$ cat src/rtl/mem_pkg.sv
// rtl/mem_pkg.sv - shared ramControl width codes, controller FSM state and request type
// Ports: none (package). Provides RC_* width codes, ram_ctrl_state_t, mem_req_t and
// rc_misaligned(), which flags an address that is illegal for a width code.
package mem_pkg;

  localparam logic [2:0] RC_BYTE  = 3'b001;
  localparam logic [2:0] RC_HALF  = 3'b010;
  localparam logic [2:0] RC_BYTEU = 3'b101;
  localparam logic [2:0] RC_HALFU = 3'b110;
  // Any code not listed above also means word; this is the canonical one.
  localparam logic [2:0] RC_WORD  = 3'b011;

  typedef enum logic [1:0] {
    ST_IDLE   = 2'd0,
    ST_ACCESS = 2'd1,
    ST_RESP   = 2'd2
  } ram_ctrl_state_t;

  typedef struct packed {
    logic        we;
    logic [31:0] addr;
    logic [31:0] wdata;
    logic [2:0]  ctrl;
  } mem_req_t;

  // Bytes are always aligned, halves need addr[0]=0, everything else is a word.
  function automatic logic rc_misaligned(input logic [1:0] a, input logic [2:0] c);
    case (c)
      RC_BYTE, RC_BYTEU: rc_misaligned = 1'b0;
      RC_HALF, RC_HALFU: rc_misaligned = a[0];
      default:           rc_misaligned = (a != 2'b00);
    endcase
  endfunction

endpackage

$ cat src/rtl/ram_access_ctrl_if.sv
// rtl/ram_access_ctrl_if.sv - one requester's access port into ram_access_ctrl
// Signals: req/we/addr/wdata/ctrl (requester -> controller),
//          done/err/rdata (controller -> requester).
// Modports: master (requester side), slave (controller side).
interface ram_access_ctrl_if;
  logic        req;
  logic        we;
  logic [31:0] addr;
  logic [31:0] wdata;
  logic [2:0]  ctrl;
  logic        done;
  logic        err;
  logic [31:0] rdata;

  modport master (output req, we, addr, wdata, ctrl, input done, err, rdata);
  modport slave  (input req, we, addr, wdata, ctrl, output done, err, rdata);
endinterface

$ cat src/rtl/ram_rr_arb2.sv
// rtl/ram_rr_arb2.sv - combinational 2-way round-robin pick with fixed-priority fallback
// Ports: req[1:0] requests, last_idx index granted last, rr_en 1=round-robin 0=index 0 wins,
//        gnt_valid any request present, gnt_idx granted index.
module ram_rr_arb2 (
  input  logic [1:0] req,
  input  logic       last_idx,
  input  logic       rr_en,
  output logic       gnt_valid,
  output logic       gnt_idx
);

  assign gnt_valid = |req;

  always_comb begin
    gnt_idx = 1'b0;
    if (req == 2'b11) begin
      gnt_idx = rr_en ? ~last_idx : 1'b0;
    end else if (req[1]) begin
      gnt_idx = 1'b1;
    end
  end

endmodule

$ cat src/rtl/ram_access_ctrl.sv
// rtl/ram_access_ctrl.sv - two-requester arbiter and access sequencer for the data RAM
// Ports: clk, reset_n (async active-low); m0/m1 requester ports (slave modport);
//        ram_we/ram_addr/ram_wdata/ram_ctrl registered RAM drive, ram_rdata combinational
//        RAM read data. One access per IDLE->ACCESS->RESP pass; done pulses in RESP.
module ram_access_ctrl
  import mem_pkg::*;
#(
  parameter int MEM_WORDS = 256,
  parameter bit RR_EN     = 1'b1
) (
  input  logic                clk,
  input  logic                reset_n,
  ram_access_ctrl_if.slave    m0,
  ram_access_ctrl_if.slave    m1,
  output logic                ram_we,
  output logic [31:0]         ram_addr,
  output logic [31:0]         ram_wdata,
  output logic [2:0]          ram_ctrl,
  input  logic [31:0]         ram_rdata
);

  ram_ctrl_state_t state;
  mem_req_t        lat;
  logic            gidx;
  logic            err_q;
  logic            last_q;
  logic [1:0]      done_q;
  logic [1:0]      err_o;
  logic [31:0]     rdata0_q;
  logic [31:0]     rdata1_q;

  logic            gnt_valid;
  logic            gnt_idx;
  mem_req_t        pick;
  logic            pick_err;

  ram_rr_arb2 u_arb (
    .req       ({m1.req, m0.req}),
    .last_idx  (last_q),
    .rr_en     (RR_EN),
    .gnt_valid (gnt_valid),
    .gnt_idx   (gnt_idx)
  );

  always_comb begin
    pick.we    = gnt_idx ? m1.we    : m0.we;
    pick.addr  = gnt_idx ? m1.addr  : m0.addr;
    pick.wdata = gnt_idx ? m1.wdata : m0.wdata;
    pick.ctrl  = gnt_idx ? m1.ctrl  : m0.ctrl;
  end

  assign pick_err = rc_misaligned(pick.addr[1:0], pick.ctrl)
                  | (pick.addr[31:2] >= 30'(MEM_WORDS));

  // The latched request doubles as the registered RAM address/data/width drive,
  // so those outputs hold the last granted values between accesses.
  assign ram_addr  = lat.addr;
  assign ram_wdata = lat.wdata;
  assign ram_ctrl  = lat.ctrl;

  assign m0.done  = done_q[0];
  assign m1.done  = done_q[1];
  assign m0.err   = err_o[0];
  assign m1.err   = err_o[1];
  assign m0.rdata = rdata0_q;
  assign m1.rdata = rdata1_q;

  always_ff @(posedge clk or negedge reset_n) begin
    if (!reset_n) begin
      state    <= ST_IDLE;
      lat      <= '0;
      gidx     <= 1'b0;
      err_q    <= 1'b0;
      last_q   <= 1'b1;           // m0 wins the first tie
      ram_we   <= 1'b0;
      done_q   <= 2'b00;
      err_o    <= 2'b00;
      rdata0_q <= '0;
      rdata1_q <= '0;
    end else begin
      case (state)
        ST_IDLE: begin
          if (gnt_valid) begin
            lat    <= pick;
            gidx   <= gnt_idx;
            err_q  <= pick_err;
            ram_we <= pick.we & ~pick_err;
            state  <= ST_ACCESS;
          end
        end
        ST_ACCESS: begin
          ram_we <= 1'b0;
          // Stores leave the requester's rdata untouched; rejected loads return 0.
          if (!lat.we) begin
            if (gidx) rdata1_q <= err_q ? 32'h0 : ram_rdata;
            else      rdata0_q <= err_q ? 32'h0 : ram_rdata;
          end
          done_q <= gidx ? 2'b10 : 2'b01;
          err_o  <= gidx ? {err_q, 1'b0} : {1'b0, err_q};
          state  <= ST_RESP;
        end
        ST_RESP: begin
          done_q <= 2'b00;
          err_o  <= 2'b00;
          last_q <= gidx;
          state  <= ST_IDLE;
        end
        default: begin
          state <= ST_IDLE;
        end
      endcase
    end
  end

endmodule

$ cat src/flat_wrapper.sv
// flat-port wrapper written by rule: the top's interface ports become plain ports
module ram_access_ctrl_flat import mem_pkg::*;
#(
  parameter int MEM_WORDS = 256,
  parameter bit RR_EN     = 1'b1
)
  (clk, reset_n, ram_we, ram_addr, ram_wdata, ram_ctrl, ram_rdata, m0_req, m0_we, m0_addr, m0_wdata, m0_ctrl, m0_done, m0_err, m0_rdata, m1_req, m1_we, m1_addr, m1_wdata, m1_ctrl, m1_done, m1_err, m1_rdata);
  ram_access_ctrl_if m0_i ();
  ram_access_ctrl_if m1_i ();
  input  logic clk;
  input  logic reset_n;
  output logic ram_we;
  output logic [31:0] ram_addr;
  output logic [31:0] ram_wdata;
  output logic [2:0] ram_ctrl;
  input  logic [31:0] ram_rdata;
  input wire logic [$bits(m0_i.req)-1:0] m0_req;
  input wire logic [$bits(m0_i.we)-1:0] m0_we;
  input wire logic [$bits(m0_i.addr)-1:0] m0_addr;
  input wire logic [$bits(m0_i.wdata)-1:0] m0_wdata;
  input wire logic [$bits(m0_i.ctrl)-1:0] m0_ctrl;
  output wire logic [$bits(m0_i.done)-1:0] m0_done;
  output wire logic [$bits(m0_i.err)-1:0] m0_err;
  output wire logic [$bits(m0_i.rdata)-1:0] m0_rdata;
  input wire logic [$bits(m1_i.req)-1:0] m1_req;
  input wire logic [$bits(m1_i.we)-1:0] m1_we;
  input wire logic [$bits(m1_i.addr)-1:0] m1_addr;
  input wire logic [$bits(m1_i.wdata)-1:0] m1_wdata;
  input wire logic [$bits(m1_i.ctrl)-1:0] m1_ctrl;
  output wire logic [$bits(m1_i.done)-1:0] m1_done;
  output wire logic [$bits(m1_i.err)-1:0] m1_err;
  output wire logic [$bits(m1_i.rdata)-1:0] m1_rdata;
  assign m0_i.req = m0_req;
  assign m0_i.we = m0_we;
  assign m0_i.addr = m0_addr;
  assign m0_i.wdata = m0_wdata;
  assign m0_i.ctrl = m0_ctrl;
  assign m0_done = m0_i.done;
  assign m0_err = m0_i.err;
  assign m0_rdata = m0_i.rdata;
  assign m1_i.req = m1_req;
  assign m1_i.we = m1_we;
  assign m1_i.addr = m1_addr;
  assign m1_i.wdata = m1_wdata;
  assign m1_i.ctrl = m1_ctrl;
  assign m1_done = m1_i.done;
  assign m1_err = m1_i.err;
  assign m1_rdata = m1_i.rdata;
  ram_access_ctrl #(.MEM_WORDS(MEM_WORDS), .RR_EN(RR_EN)) u_core (.clk(clk), .reset_n(reset_n), .m0(m0_i), .m1(m1_i), .ram_we(ram_we), .ram_addr(ram_addr), .ram_wdata(ram_wdata), .ram_ctrl(ram_ctrl), .ram_rdata(ram_rdata));
endmodule
$ cat config.mk
export PLATFORM = ihp-sg13g2
export DESIGN_NAME = ram_access_ctrl_flat
export DESIGN_NICKNAME = d
export VERILOG_FILES = /design/src/rtl/mem_pkg.sv /design/src/rtl/ram_access_ctrl_if.sv /design/src/rtl/ram_rr_arb2.sv /design/src/rtl/ram_access_ctrl.sv /design/src/flat_wrapper.sv
export SDC_FILE = /design/constraint.sdc
export NUM_CORES = 1
export LEC_CHECK = 0
export ABC_AREA = 1
export BUFFER_PORTS_ARGS = -buffer_cell sg13g2_buf_2
export CAP_MARGIN = 40
export CORE_MARGIN = 20
export CORE_UTILIZATION = 38
export CTS_CLUSTER_DIAMETER = 80
export CTS_CLUSTER_SIZE = 4
export DETAILED_ROUTE_END_ITERATION = 7
export PLACE_DENSITY_LB_ADDON = 0.25
export SLEW_MARGIN = 20
export SYNTH_ARGS = -nofsm -noshare
export SYNTH_HDL_FRONTEND = slang
export SYNTH_SLANG_ARGS = --single-unit
export TNS_END_PERCENT = 30
$ cat constraint.sdc
create_clock -name clk -period 1.75 [get_ports clk]
set_clock_uncertainty 0.1 [all_clocks]
set_input_delay 0.525 -clock clk [delete_from_list [all_inputs] [get_ports clk]]
set_output_delay 0.525 -clock clk [all_outputs]
set_load 0.1 [all_outputs]
Word level (Yosys, flattened, before mapping)
Cells that the tools add are included.
{"block": "op_classes", "n_lt_le_gt_ge": 1, "n_eq_ne": 8, "n_mux": 16, "bitwise": 6, "n_reduce_logical": 11}
{"op": "2-to-1 mux 32 bit", "count": 3}
{"op": ">= comparator 30 x 9 -> 1 bit (second input constant)", "count": 1}
{"op": "case mux 2 bit (2 select lines)", "count": 3}
{"op": "== test 3 bit (second input constant)", "count": 2}
{"op": "2-to-1 mux 2 bit", "count": 3}
{"op": "AND reduction 3 bit", "count": 2}
{"op": "nonzero test 2 bit", "count": 3}
{"op": "OR reduction 2 bit", "count": 3}
{"op": "== test 2 bit (second input constant)", "count": 2}
{"op": "2-to-1 mux 1 bit", "count": 4}
{"op": "NOT 1 bit", "count": 4}
{"op": "case mux 1 bit (2 select lines)", "count": 2}
{"op": "AND reduction 2 bit", "count": 2}
{"op": "== test 3 x 1 -> 1 bit (second input constant)", "count": 1}
{"op": "== test 3 x 2 -> 1 bit (second input constant)", "count": 1}
{"op": "2-to-1 mux 3 bit", "count": 1}
{"op": "== test 2 x 1 -> 1 bit (second input constant)", "count": 1}
{"op": "zero test 2 bit", "count": 1}
{"op": "inequality test 2 x 1 -> 1 bit (second input constant)", "count": 1}
{"op": "bitwise AND 1 bit", "count": 1}
{"op": "OR 1 bit", "count": 1}
{"block": "word_totals", "regBits": 142, "input_bits": 172, "out_inout_bits": 136, "word_cells": 55}

Logic depth before layout (Yosys ltp)
Gate-level depths: netlist (run 1).
{"block": "depth", "word_depth": 11, "ltp_mapped": 13, "mapped_depth_nobuf": 12}

Modules after synthesis
From an unflattened synthesis (run 1), not the netlist that was laid out.
{"block": "unflattened", "cells_unflattened": 843, "hier_area_um2": 13181.6}
{"module": "ram_access_ctrl", "instances": 1, "cells_each": 838, "area_each_um2": 13134.4, "seq_area_each_um2": 6956.4}
{"module": "ram_rr_arb2", "instances": 1, "cells_each": 5, "area_each_um2": 47.2, "seq_area_each_um2": 0.0}

Worst setup path before layout (run 1)
OpenSTA, ideal clock, no wires.
{"block": "synth_timing", "kind": "input-to-reg", "from": "input port m1_req", "to": "register u_core.err_q", "setup_ns": 0.118, "t_arrival_ns": 1.263, "required_time_ns": 1.532, "path_slack_ns": 0.269, "stages": 13, "n_path_buf": 2, "cell_sequence": "buf_16 -> inv_4 -> a21oi_2 -> buf_8 -> nand2_2 -> nand2_2 -> inv_2 -> nor2_2 -> nand2_1 -> nor2_1 -> nand2_1 -> nor3_2 -> nor2b_1"}
{"block": "synth_between", "elab_chain_cells": 7, "elab_cells_between_ends": 17, "cone_classes": "order compare: 1; eq/ne: 5; mux: 5; bitwise: 1; reduce/logical: 5"}
{"element": "from (decl)", "line": "flat_wrapper.sv:25", "source": "input wire logic [$bits(m1_i.req)-1:0] m1_req;"}
{"element": "parallel branches: the longest is 7 deep, another holds >= comparator 30 x 9 -> 1 bit"}
{"element": "to (signal assigned)", "line": "ram_access_ctrl.sv:86", "source": "err_q <= pick_err;"}
{"element": "to (decl)", "line": "ram_access_ctrl.sv:25", "source": "logic err_q;"}
Parallel ways; which one is timed is not known.
A chain may end at the register's enable or synchronous reset.

Worst setup path after layout (run 1)
{"block": "layout_timing", "from": "register u_core.lat (netlist bit u_core.ram_addr[23])", "to": "output port ram_addr[23]"}
{"element": "from (decl)", "line": "ram_access_ctrl.sv:23", "source": "mem_req_t lat;"}
{"element": "from (signal assigned)", "line": "ram_access_ctrl.sv:84", "source": "lat <= pick;"}
{"element": "to (decl)", "line": "flat_wrapper.sv:13", "source": "output logic [31:0] ram_addr;"}
No word-level cell between the ends.

==> metrics.md, run 1 <==
| Metric | Value |
|---|---|
| CTS-repair resized insts | `0` |
| Syn. warnings | `1` |
| Sequential share of power | `0.372` |
| Fin nets | `between 1,000 and 1,500` |
| Clock-pin slew on the worst setup and hold paths | `approximately 0.02 ns` |
| Metal3 Wirelength | `between 15,000 and 20,000 microns` |
| Setup Fix Bufs, Post-CTS | `0` |
| Kind of end point of the critical path | `primary output` |
| Crit path arrival time | `~0.80 ns` |
| GRT Total Usage | `0.0871` |
| Area grow syn2layout | `34.2%` |
| First-pass GRT wire length | `49,600 microns` |
| Endpoints failing hold | `0` |
| Root buf cell | `buf_8` |
| Crit Path Class | `flip-flop to primary output` |
| Worst Path Required | `1.12 ns` |
| Clock sink count | `roughly 140` |
| Slowest-stage cell, CP | `buf_2` |
| Die W | `between 200 and 250 microns` |
| CTS buffer count | `49` |
| Failing checks | `fanout limit` |
| Max-fanout violation count | `1` |
| Post-synthesis instance total | `about 840` |
| # DRC | `0` |
| Crit path time final | `approximately 1.4 ns` |
| Compound-Gate Fraction of Synth Area | `0.131` |
| Setup TNS | `0 ns` |
| Post-synth top area share | `0.543` |
| Synth unique cells | `25` |
| Slowest cell delay on critical path | `between 0.2 and 0.25 ns` |
| Cell family with most CP delay | `buffers and inverters` |
| DRT Metal2 WL | `roughly 16,000 microns` |
| Synthesized area | `~13,000 sq um` |
| Leakage | `~1100 nW` |
| WL final | `32,800 microns` |
| Worst-case vdd ir drop | `0.0258 V` |
| Most common cell after layout, fill and taps aside | `buf_2` |
| PwrDens | `approximately 1000 nW/um^2` |
| Routed Antenna Nets | `0` |
| Fin. max-slew vios | `0` |
| Longest Clk Path Bufs | `3` |
| Vias/cell | `about 5.3` |
| Synth top area cells | `dfrbpq_1 54%, nand2_1 6.4%, inv_1 5.5%` |
| Gr ovfl total | `0` |
| Period utilisation layout | `0.814` |
| Setup-failing EPs final | `0` |
| WL per Instance | `~27 microns` |
| Switching Fraction | `0.406` |
| Max_cap viols | `0` |
| Layout cell share with drive strength beyond 1 | `0.347` |
| Final non-filler cell area | `between 15,000 and 20,000 sq um` |
| Pin count of the biggest net entering global routing | `17` |
| Initial Utilization | `0.393` |
| Power share of the combinational group | `0.405` |
| Crit path max fanout | `2` |
| Die Y-Extent | `between 200 and 250 microns` |
| Diodes inserted | `0` |
| Proportion of synthesized area in mux cells | `0.0156` |
| Reg area | `6960 sq um` |
| Commonest non-fill, non-tap cells in the layout | `328 x buf_2, 144 x inv_1, 142 x dfrbpq_1, 113 x nand2_1, 97 x buf_1` |
| Rel. slew slack | `0.904` |
| Clock Latency Late Sink | `between 0.3 and 0.4 ns` |
| Synth Net Count | `1,007` |
| Switch Pwr | `~0.007 W` |
| Worst Tran Pin Value | `around 0.24 ns` |
| IO Pins | `between 300 and 400` |
| Achievable Freq | `702 MHz` |
| Simple-Gate Fraction of Synth Area | `0.167` |
| Register area share after synthesis | `0.543` |
| Hold Path Class | `flip-flop to flip-flop` |
| Area of the core | `approximately 33,000 sq um` |
| FILL cells | `1,904` |
| RSZ-0062 raised after global routing | `false` |
| Int Power | `~0.010 W` |
| CTS tree | `built` |
| Post-CTS Hold Buffers | `0` |
| Antenna violations before repair | `0` |
| Clock power frac | `0.223` |
| Worst Path Buf+Inv | `1` |
| Post-DP HPWL | `27,300 microns` |
| Yosys reg bits | `approximately 140` |
| Synthesized area per cell | `around 15 sq um` |
| Area of the multi-input gates | `4020 sq um` |
| Gpl congestion | `0.613` |
| Metal4 wire len | `~450 microns` |
| H-tree depth | `5` |
| Vias | `6,424` |
| FP Rows | `47` |
| Status | `finished with violations` |
| Largest family of logic cells by synthesized area | `simple AND/OR/NAND/NOR gates` |
| Tap cells | `0` |
| DIE AREA | `roughly 50,000 sq um` |
| Dpl cell area | `15,600 sq um` |
| Drt first pass iters | `4` |
| IO buf count | `between 300 and 400` |
| XOR/XNOR Fraction of Synth Area | `0` |
| DRC violation total after the first TritonRoute iteration | `about 210` |
| Leading area contributor after synthesis | `dfrbpq_1` |
| Setup crit start kind | `flip-flop` |
| Via count of the first global-routing pass | `roughly 7,000` |
| Worst path cell trace | `buf_2` |
worst paths after layout:
| kind | from | endpoint | slack [ns] | cells past startpoint |
|---|---|---|---|---|
| max | u_core.ram_addr[23]$_DFFE_PN0P_ | ram_addr[23] | 0.33 | 1 |
| min | u_core.err_o[0]$_DFFE_PN0P_ | u_core.err_o[0]$_DFFE_PN0P_ | 0.19 | 2 |
| max reg2reg | u_core.state[0]$_DFFE_PN0P_ | u_core.m1.rdata[29]$_DFFE_PN0P_ | 0.39 | 9 |
| min reg2reg | u_core.err_o[0]$_DFFE_PN0P_ | u_core.err_o[0]$_DFFE_PN0P_ | 0.19 | 2 |
| max in group asynchronous | reset_n | u_core.ram_wdata[16]$_DFFE_PN0P_ | 0.77 | 4 |
| min in group asynchronous | reset_n | u_core.ram_addr[21]$_DFFE_PN0P_ | 0.30 | 1 |
kinds of logic (layout without fill, tap and decap cells):
group,after synthesis,in the layout
buf+inv,251,631
compound gates,176,176
flops,142,142
simple gates,255,255
mux,11,11
stage by stage:
step / cells / utilization / hold WS, ns / setup slack (ns) / power, W
after floorplan: 835 / - / 0.172 / 0.269 / 0.0121
after global placement: 1152 / 0.479 / 0.183 / 0.0973 / 0.0136
after detailed placement: 1152 / 0.479 / 0.183 / 0.0584 / 0.0136
after CTS: 1215 / 0.528 / 0.191 / 0.279 / 0.0176
after global routing: 1215 / 0.528 / 0.179 / 0.217 / 0.0182
final: 1215 / 0.528 / 0.190 / 0.326 / 0.0175
cells in the mapped netlist:
cell / instances
nor3_1: 1
o21ai_1: 73
nor2_1: 28
nand2_2: 16
buf_4: 2
a22oi_1: 41
nand2b_1: 9
a21o_1: 2
nand2_1: 113
inv_1: 130
buf_2: 16
inv_4: 2
dfrbpq_1: 142
nor3_2: 1
buf_16: 2
nor2b_1: 2
buf_1: 90
buf_8: 7
nor2_2: 9
a21oi_2: 1
inv_2: 2
mux2_1: 11
nand2b_2: 5
nand3_1: 71
a21oi_1: 59
layout make-up:
class | instances | share of cell area
Timing Repair Buffer | 434 | 0.226
Multi-Input combinational cell | 442 | 0.234
Sequential cell | 142 | 0.405
Clock inverter | 14 | 0.00443
Inverter | 134 | 0.0433
Clock buffer | 49 | 0.0875
metal layers:
layer   share of wire  vias to the layer above  track usage
Metal1              -                     3479            -
Metal4          0.014                        0     0.000522
Metal5              0                        -            0
Metal3           0.49                       44        0.152
Metal2           0.50                     2901        0.201
registers in the layout (all words and copies together), names as in the netlist:
signal	flops
u_core.done_q	2
u_core.gidx	1
u_core.err_o	2
u_core.ram_ctrl	3
u_core.ram_addr	32
u_core.m1.rdata	32
u_core.m0.rdata	32
u_core.state	2
u_core.lat	1
u_core.err_q	1
u_core.last_q	1
u_core.ram_we	1
u_core.ram_wdata	32
power groups by stage:
stage | Clock (W) | Combinational [W] | Sequential (W)
4_1_cts | 0.00396 | 0.00712 | 0.00651
2_1_floorplan | 0 | 0.00437 | 0.00775
6_report | 0.00389 | 0.00708 | 0.00649
3_5_place_dp | 0 | 0.00711 | 0.00654
3_3_place_gp | 0 | 0.00709 | 0.00653
5_1_grt | 0.00413 | 0.00746 | 0.00660
Note: power is estimated with default switching activity, not from simulation.
==> inputs of run 2 (changes only) <==
==> constraint.sdc (replaced) <==
create_clock -name clk -period 1.4 [get_ports clk]
set_clock_uncertainty 0.1 [all_clocks]
set_input_delay 0.42 -clock clk [delete_from_list [all_inputs] [get_ports clk]]
set_output_delay 0.42 -clock clk [all_outputs]
set_load 0.1 [all_outputs]
==> run 2 against run 1 <==
Net effect:
- the flow still finishes with violations (fanout limit)
- combinational power increased by 32%
- sequential share of layout area shrank 1.6 points
- worst hold slack got worse by 0.060 ns
- non-clock buffer count grew 30
- setup slack lost 0.25 ns
- sequential power grew 25%
- highest routed layer unchanged
- clock power is 26% higher
==> metrics.md, run 2 (synthesized netlist as in run 1, its figures left out) <==
| Metric | Value |
|---|---|
| Post-DP HPWL | `between 20,000 and 30,000 microns` |
| Vias/cell | `roughly 5.3` |
| Cell family with most CP delay | `buffers and inverters` |
| Vias | `6,572` |
| FILL cells | `roughly 1,800` |
| Area of the core | `around 33,000 sq um` |
| DRC violation total after the first TritonRoute iteration | `256` |
| Setup-failing EPs final | `0` |
| Worst-case vdd ir drop | `~0.024 V` |
| Gr ovfl total | `0` |
| Rel. slew slack | `0.904` |
| Die Y-Extent | `between 200 and 250 microns` |
| Max-fanout violation count | `1` |
| First-pass GRT wire length | `between 50,000 and 60,000 microns` |
| GRT Total Usage | `0.0880` |
| Pwr Total | `0.0224 W` |
| Routed Antenna Nets | `0` |
| Leakage | `approximately 1100 nW` |
| Layout cell share with drive strength beyond 1 | `0.370` |
| Post-CTS Hold Buffers | `0` |
| Worst Path Buf+Inv | `1` |
| Worst Path Required | `approximately 0.9 ns` |
| Crit path max fanout | `2` |
| WL final | `about 34,000 microns` |
| DIE AREA | `around 50,000 sq um` |
| Diodes inserted | `0` |
| Fin nets | `~1,400` |
| RSZ-0062 raised after global routing | `true` |
| Gpl congestion | `0.621` |
| Slowest cell delay on critical path | `0.23 ns` |
| # DRC | `0` |
| Post-Place Setup Slack | `-0.209 ns` |
| Worst path cell trace | `buf_2` |
| Commonest non-fill, non-tap cells in the layout | `329 x buf_2, 144 x inv_1, 141 x dfrbpq_1, 112 x nand2_1, 90 x buf_1` |
| Fin. max-slew vios | `0` |
| Failing checks | `fanout limit` |
| Endpoints failing hold | `0` |
| Antenna violations before repair | `0` |
| Kind of end point of the critical path | `primary output` |
| Hold Path Class | `input pin to flip-flop` |
| PwrDens | `between 1000 and 1500 nW/um^2` |
| Via count of the first global-routing pass | `approximately 7,000` |
| Period utilisation layout | `0.946` |
| CTS buffer count | `49` |
| Post-route setup slack | `roughly 0.075 ns` |
| Slowest-stage cell, CP | `buf_2` |
| Clock-pin slew on the worst setup and hold paths | `0.03 ns` |
| Clock Latency Late Sink | `about 0.36 ns` |
| IO buf count | `307` |
| IO Pins | `308` |
| Metal4 wire len | `between 500 and 600 microns` |
| Crit Path Class | `flip-flop to primary output` |
| Metal3 Wirelength | `roughly 16,000 microns` |
| WL per Instance | `about 27 microns` |
| Initial Utilization | `0.393` |
| DRT Metal2 WL | `between 15,000 and 20,000 microns` |
| Achievable Freq | `around 750 MHz` |
| Status | `finished with violations` |
| Most common cell after layout, fill and taps aside | `buf_2` |
| Drt first pass iters | `4` |
| FP Rows | `between 40 and 50` |
| Tap cells | `0` |
| H-tree depth | `5` |
| Crit path time final | `around 1.3 ns` |
| Crit path arrival time | `slightly above 0.8 ns` |
| Worst Tran Pin Value | `approximately 0.24 ns` |
| CTS tree | `built` |
| Area grow syn2layout | `39.9%` |
| Pin count of the biggest net entering global routing | `17` |
| Die W | `about 220 microns` |
| Root buf cell | `buf_8` |
| Clock sink count | `roughly 140` |
| Longest Clk Path Bufs | `3` |
| Max_cap viols | `0` |
| Setup crit start kind | `flip-flop` |
run 2: path summary, 6_finish.rpt:
path / from / endpoint / slack (ns) / cells after the start
max in group asynchronous: reset_n / u_core.m1.rdata[3]$_DFFE_PN0P_ / 0.61 / 3
worst max-delay path: u_core.err_o[0]$_DFFE_PN0P_ / m0_err / 0.07 / 1
worst min-delay path: ram_rdata[20] / u_core.m0.rdata[20]$_DFFE_PN0P_ / 0.13 / 3
worst min register to register: u_core.ram_wdata[10]$_DFFE_PN0P_ / u_core.ram_wdata[10]$_DFFE_PN0P_ / 0.19 / 2
min in group asynchronous: reset_n / u_core.ram_addr[22]$_DFFE_PN0P_ / 0.19 / 1
worst max register to register: u_core.state[0]$_DFFE_PN0P_ / u_core.m1.rdata[18]$_DFFE_PN0P_ / 0.11 / 8
run 2: worst register-to-register path, stage by stage, from the launching register on:
cell and delay [ns]:
dfrbpq_1 0.21, inv_1 0.05, nor2_1 0.11, nand2_1 0.11
nor2_1 0.13, buf_4 0.15, buf_2 0.12, buf_1 0.13
o21ai_1 0.07
run 2: metrics by stage:
step	cell area (sq um)	instances	hold slack, ns	setup TNS [ns]	utilization
after floorplan	12800	835	0.172	0	-
final	17900	1245	0.130	0	0.550
after CTS	17900	1244	0.0892	0	0.549
after global placement	16300	1180	0.184	-2.09	0.500
after detailed placement	16300	1181	0.188	-3.83	0.501
after global routing	17900	1245	0.0894	-0.0479	0.550
run 2: per-layer routing:
layer | vias up | track usage | part of all wire
Metal1 | 3532 | - | -
Metal2 | 2960 | 0.201 | 0.50
Metal3 | 80 | 0.155 | 0.49
Metal4 | 0 | 0.00104 | 0.018
Metal5 | - | 0 | 0
run 2: what timing repair did:
item | CTS | global route
resized for setup | 0 | 7
setup buffers | 0 | 1
setup endpoints to repair | 0 | 24
run 2: final cells by class:
class | instances | area [sq um] | area share
Sequential cell | 142 | 6960 | 0.388
Multi-Input combinational cell | 442 | 4020 | 0.225
Clock inverter | 14 | 76.2 | 0.00425
Clock buffer | 49 | 1500 | 0.0839
Inverter | 134 | 744 | 0.0415
Timing Repair Buffer | 464 | 4610 | 0.257
run 2: report_power, final:
| group | internal, W | switching, W | total (W) |
|---|---|---|---|
| registers | 0.00760 | 0.000527 | 0.00812 |
| clock network | 0.00341 | 0.00148 | 0.00489 |
| logic | 0.00237 | 0.00698 | 0.00935 |
